File: src/rtl/mux_4x1_8bits_tx.sv
// mux_4x1_8bits_tx: TX lane merger. Accepts a group of four lane bytes with
// per-lane valid flags through a ready/valid handshake and serializes them
// onto one byte stream in lane order 0..3, one slot per cycle. Invalid lanes
// keep their slot but present a masked (zero) byte.
//
// Ports:
//   clk                 rising-edge clock
//   reset               synchronous, active-high reset
//   data_in0..3         lane bytes of the offered group
//   valid_in0..3        per-lane valid of the offered group
//   in_valid            group offered this cycle
//   in_ready            combinational; accept when in_valid & in_ready
//   data_out            serialized byte (registered, zero when lane invalid)
//   valid_out           valid flag of the lane in the current slot (registered)
//   lane_idx            lane number of the current slot (registered)
//   active              a slot is being presented (registered)
module mux_4x1_8bits_tx #(
  parameter int unsigned DATA_W = 8
) (
  input  logic              clk,
  input  logic              reset,
  input  logic [DATA_W-1:0] data_in0,
  input  logic [DATA_W-1:0] data_in1,
  input  logic [DATA_W-1:0] data_in2,
  input  logic [DATA_W-1:0] data_in3,
  input  logic              valid_in0,
  input  logic              valid_in1,
  input  logic              valid_in2,
  input  logic              valid_in3,
  input  logic              in_valid,
  output logic              in_ready,
  output logic [DATA_W-1:0] data_out,
  output logic              valid_out,
  output logic [1:0]        lane_idx,
  output logic              active
);

  localparam int unsigned LANES = 4;
  localparam int unsigned CNT_W = 2;
  localparam logic [CNT_W-1:0] LAST_SLOT = CNT_W'(LANES - 1);

  typedef enum logic {IDLE, SEND} state_t;

  state_t                         state, state_n;
  logic [CNT_W-1:0]               cnt, cnt_n;
  logic [LANES-1:0][DATA_W-1:0]   hold_data, hold_data_n;
  logic [LANES-1:0]               hold_valid, hold_valid_n;
  logic [DATA_W-1:0]              data_out_n;
  logic                           valid_out_n;
  logic [1:0]                     lane_idx_n;
  logic                           active_n;
  logic                           accept;
  logic [CNT_W-1:0]               nxt_slot;

  // Ready in IDLE and during the lane-3 slot, so groups can run back to back.
  assign in_ready = !reset && ((state == IDLE) || ((state == SEND) && (cnt == LAST_SLOT)));
  assign accept   = in_valid && in_ready;
  assign nxt_slot = cnt + CNT_W'(1);

  // Next-state and next-output logic.
  always_comb begin
    state_n      = state;
    cnt_n        = cnt;
    hold_data_n  = hold_data;
    hold_valid_n = hold_valid;
    data_out_n   = data_out;
    valid_out_n  = valid_out;
    lane_idx_n   = lane_idx;
    active_n     = active;

    if (accept) begin
      hold_data_n  = {data_in3, data_in2, data_in1, data_in0};
      hold_valid_n = {valid_in3, valid_in2, valid_in1, valid_in0};
      data_out_n   = valid_in0 ? data_in0 : '0;
      valid_out_n  = valid_in0;
      lane_idx_n   = 2'd0;
      active_n     = 1'b1;
      cnt_n        = '0;
      state_n      = SEND;
    end else if ((state == SEND) && (cnt != LAST_SLOT)) begin
      // Invalid lanes still take their slot but present a zero byte.
      cnt_n       = nxt_slot;
      data_out_n  = hold_valid[nxt_slot] ? hold_data[nxt_slot] : '0;
      valid_out_n = hold_valid[nxt_slot];
      lane_idx_n  = 2'(nxt_slot);
      active_n    = 1'b1;
    end else begin
      state_n     = IDLE;
      cnt_n       = '0;
      data_out_n  = '0;
      valid_out_n = 1'b0;
      lane_idx_n  = 2'd0;
      active_n    = 1'b0;
    end
  end

  // State and output registers; reset discards any group in flight.
  always_ff @(posedge clk) begin
    if (reset) begin
      state      <= IDLE;
      cnt        <= '0;
      hold_data  <= '0;
      hold_valid <= '0;
      data_out   <= '0;
      valid_out  <= 1'b0;
      lane_idx   <= 2'd0;
      active     <= 1'b0;
    end else begin
      state      <= state_n;
      cnt        <= cnt_n;
      hold_data  <= hold_data_n;
      hold_valid <= hold_valid_n;
      data_out   <= data_out_n;
      valid_out  <= valid_out_n;
      lane_idx   <= lane_idx_n;
      active     <= active_n;
    end
  end

endmodule

File: config.mk
export PLATFORM = asap7
export DESIGN_NAME = mux_4x1_8bits_tx
export DESIGN_NICKNAME = d
export VERILOG_FILES = /design/src/rtl/mux_4x1_8bits_tx.sv
export SDC_FILE = /design/constraint.sdc
export NUM_CORES = 1
export LEC_CHECK = 0
export BUFFER_PORTS_ARGS = -buffer_cell BUFx2_ASAP7_75t_R
export CORE_MARGIN = 1.5
export CORE_UTILIZATION = 35
export CORNER = TC
export DETAILED_ROUTE_END_ITERATION = 8
export GPL_TIMING_DRIVEN = 0
export PLACE_DENSITY = 0.67
export SYNTH_ARGS = -nofsm -noshare
export SYNTH_HDL_FRONTEND = slang
export SYNTH_SLANG_ARGS = --single-unit
File: constraint.sdc
# times in ps, capacitances in fF
create_clock -name clk -period 220 [get_ports clk]
set_input_delay 33 -clock clk [delete_from_list [all_inputs] [get_ports clk]]
set_output_delay 33 -clock clk [all_outputs]
set_load 2 [all_outputs]
==> summary.txt <==
Outcome
  – Status: finished, violations left
  – Failing checks: negative setup slack

Power and ir drop
  – Leakage: about 42 nW
  – Final total power: between 0.5 and 0.6 mW
  – Power per cell area: 12,200 nW/um^2
  – Maximum vdd ir drop: between 0.003 and 0.004 V

Routing
  – Routed WL: between 700 and 800 um
  – Vias/cell: between 5 and 6
  – Wirelength per Cell: roughly 1.7 um
  – Routed via count: 2,454
  – Initial DRC count: 74
  – Post-route DRC: 0
  – DRT antenna net count: 0
  – Total iterations of the first detailed-routing run: 4

Placed design
  – Pre-CTS setup slack: -12.1 ps
  – Dpl cell area: between 30 and 40 sq um
  – HPWL after DPL: roughly 520 um
  – Gpl congestion: ~0.52
  – Port Buf Inserts: roughly 50

Die
  – Row cnt: 36
  – Die width: between 10 and 15 um
  – Die Area: approximately 170 sq um
  – I/O pins: 52
  – Starting Density: 0.356
  – Die Y: ~13 um
  – Core ar.: 95.5 sq um

Clocking
  – Clock Latency Late Sink: around 58 ps
  – CTS Root Cell: BUFx2
  – CTS Buffer Depth: 2
  – Total CTS buffers: 5
  – CTS tree: done
  – H-tree Lvls: 2
  – Sink Count: 48
  – Clock Pin Slew Worst Setup and Hold Paths: 45 ps

Finish
  – Area Growth Syn to Fin: 35.4%
  – Share of cells above drive strength 1: 0.630
  – Nets@finish: about 380
  – Final instance area: 46.1 sq um
  – Most frequent cells in the layout: BUFx2 (98), DFFHQNx1 (48), OA21x2 (31)
  – Most common cell after layout, fill and taps aside: BUFx2
  – Core Util, Final: 0.482
  – Antenna diodes: 0

Worst setup path
  – Worst Path Max Fanout: 9
  – WP data required: 266 ps
  – WP data arrival: between 200 and 300 ps
  – Critical path, cell by cell: OR2x2 > BUFx3 > AO211x2 > BUFx6f > BUFx12f > NAND2x1 > OA211x2
  – CP max stage delay: 65 ps
  – Crit path capture type: register
  – Startpoint types: register
  – Kind of critical path: reg2reg
  – Slowest library cell on the worst path: DFFHQNx1

Synthesis
  – Syn_area_per_cell: between 0.1 and 0.15 sq um
  – Register bit count reported by yosys: between 40 and 50
  – Cells after synthesis: 227
  – Syn Nets: approximately 270
  – Synthesized cell area: about 34 sq um
  – Netlist cell types: 21
  – Sequential fraction of the synthesis area: 0.411
  – YS warnings: 1

Global routing
  – First-pass GRT wire length: roughly 1100 um
  – Congestion Overflow GR: 0
  – Largest net degree at the start of global routing: 15
  – Number of global-route vias before repair: ~2,400
  – Total GRT Usage: 0.0530

Timing
  – Max-slew headroom: 0.801
  – Final Worst Setup Slack: -19.3 ps
  – Clk_skew: around 6 ps
  – Fin crit period: 239 ps
  – Slew @ Worst Pin: 63.6 ps
  – Setup TNS: -642 ps
  – # setup viols final: 46
  – Final period utilization: 1.09
  – RSZ-0062 raised after global routing: true
  – Fmax: between 4 and 5 GHz
  – Final hold vios: 0
  – Final Max Slew Viols: 0

Hold path
  – Min-delay worst type: in2reg

Run
  – Max Cap Viol: 0
-- final timing paths --
kind                                     from             to  slack, ps  depth (start not counted)
worst max-delay path                   cnt[0]   hold_data[1]        -19                          7
worst min-delay path              data_in2[4]  hold_data[20]          6                          3
worst max register to register         cnt[0]   hold_data[1]        -19                          7
worst min register to register  hold_data[26]  hold_data[26]         63                          2
-- logic make-up after synthesis --
group,share of synthesized area
simple gates,0.105
compound gates,0.405
buf+inv,0.0741
flops,0.411
xor+xnor,0.00471
-- cells in the mapped netlist --
master / count / area (sq um)
BUFx6f: 1 / 0.146
BUFx4f: 2 / 0.233
XNOR2x2: 1 / 0.160
BUFx3: 4 / 0.350
OAI21x1: 27 / 3.15
AND3x1: 1 / 0.0875
AO221x1: 8 / 1.17
AOI21x1: 9 / 1.05
BUFx2: 11 / 0.802
OA211x2: 9 / 1.05
DFFHQNx1: 48 / 14.0
BUFx12f: 1 / 0.262
NAND2x1: 16 / 1.40
INVx1: 14 / 0.612
OR3x1: 2 / 0.175
OA21x2: 31 / 3.16
NOR2x1: 2 / 0.175
AO211x2: 18 / 4.20
INVx2: 2 / 0.117
OR2x2: 1 / 0.0875
AND2x2: 19 / 1.66
-- through the flow --
step	hold slack (ps)	std cells
after floorplan	42.5	227
after CTS	5.83	413
after global placement	60.3	350
final	6.14	413
after detailed placement	60.4	350
after global routing	2.33	413
-- state kept, by name (all words and copies together) (netlist names) --
name	count
hold_data	32
state	1
valid_out	1
cnt	2
active	1
hold_valid	3
data_out	8
-- power by group --
part           internal (mW)  total (mW)  switching [mW]  leakage, nW
combinational         0.0836       0.140          0.0564         30.2
clock                 0.0416       0.125          0.0838        0.691
sequential             0.282       0.298          0.0162         10.8
total                  0.407       0.564           0.156         41.8
-- repair_timing --
action | in CTS | in global routing
resized for setup | 25 | 7
pin swaps | 21 | 4
setup buffers | 15 | 0
setup endpoints to repair | 46 | 47
hold endpoints to repair | 37 | 0
hold buffers | 36 | 0
gates cloned | 5 | 0
-- worst max-delay path, delay by kind of cell, from the launching register on --
kind                   cells  cell delay, ps
AOI/OAI and AO/OA          2              52
buffers and inverters      3              67
DFF                        1              65
and+or+nand+nor            2              41
-- area by class of cell --
type | count | area [sq um]
Timing Repair Buffer | 105 | 8.28
Sequential cell | 48 | 14.0
Fill cell | 463 | 49.4
Buffer | 18 | 2.26
Multi-Input combinational cell | 146 | 18.0
Clock inverter | 1 | 0.0729
Tap cell | 72 | 2.10
Clock buffer | 7 | 0.598
Inverter | 16 | 0.802
-- routing by layer --
metal / track usage / wire length [um] / part of all wire
M7: 0 / 0 / 0
M6: 0 / 0 / 0
M5: 0.0153 / 28 / 0.040
M4: 0.0195 / 54 / 0.076
M3: 0.101 / 318 / 0.45
M2: 0.122 / 303 / 0.43
Power figures use the tool's default switching activity.
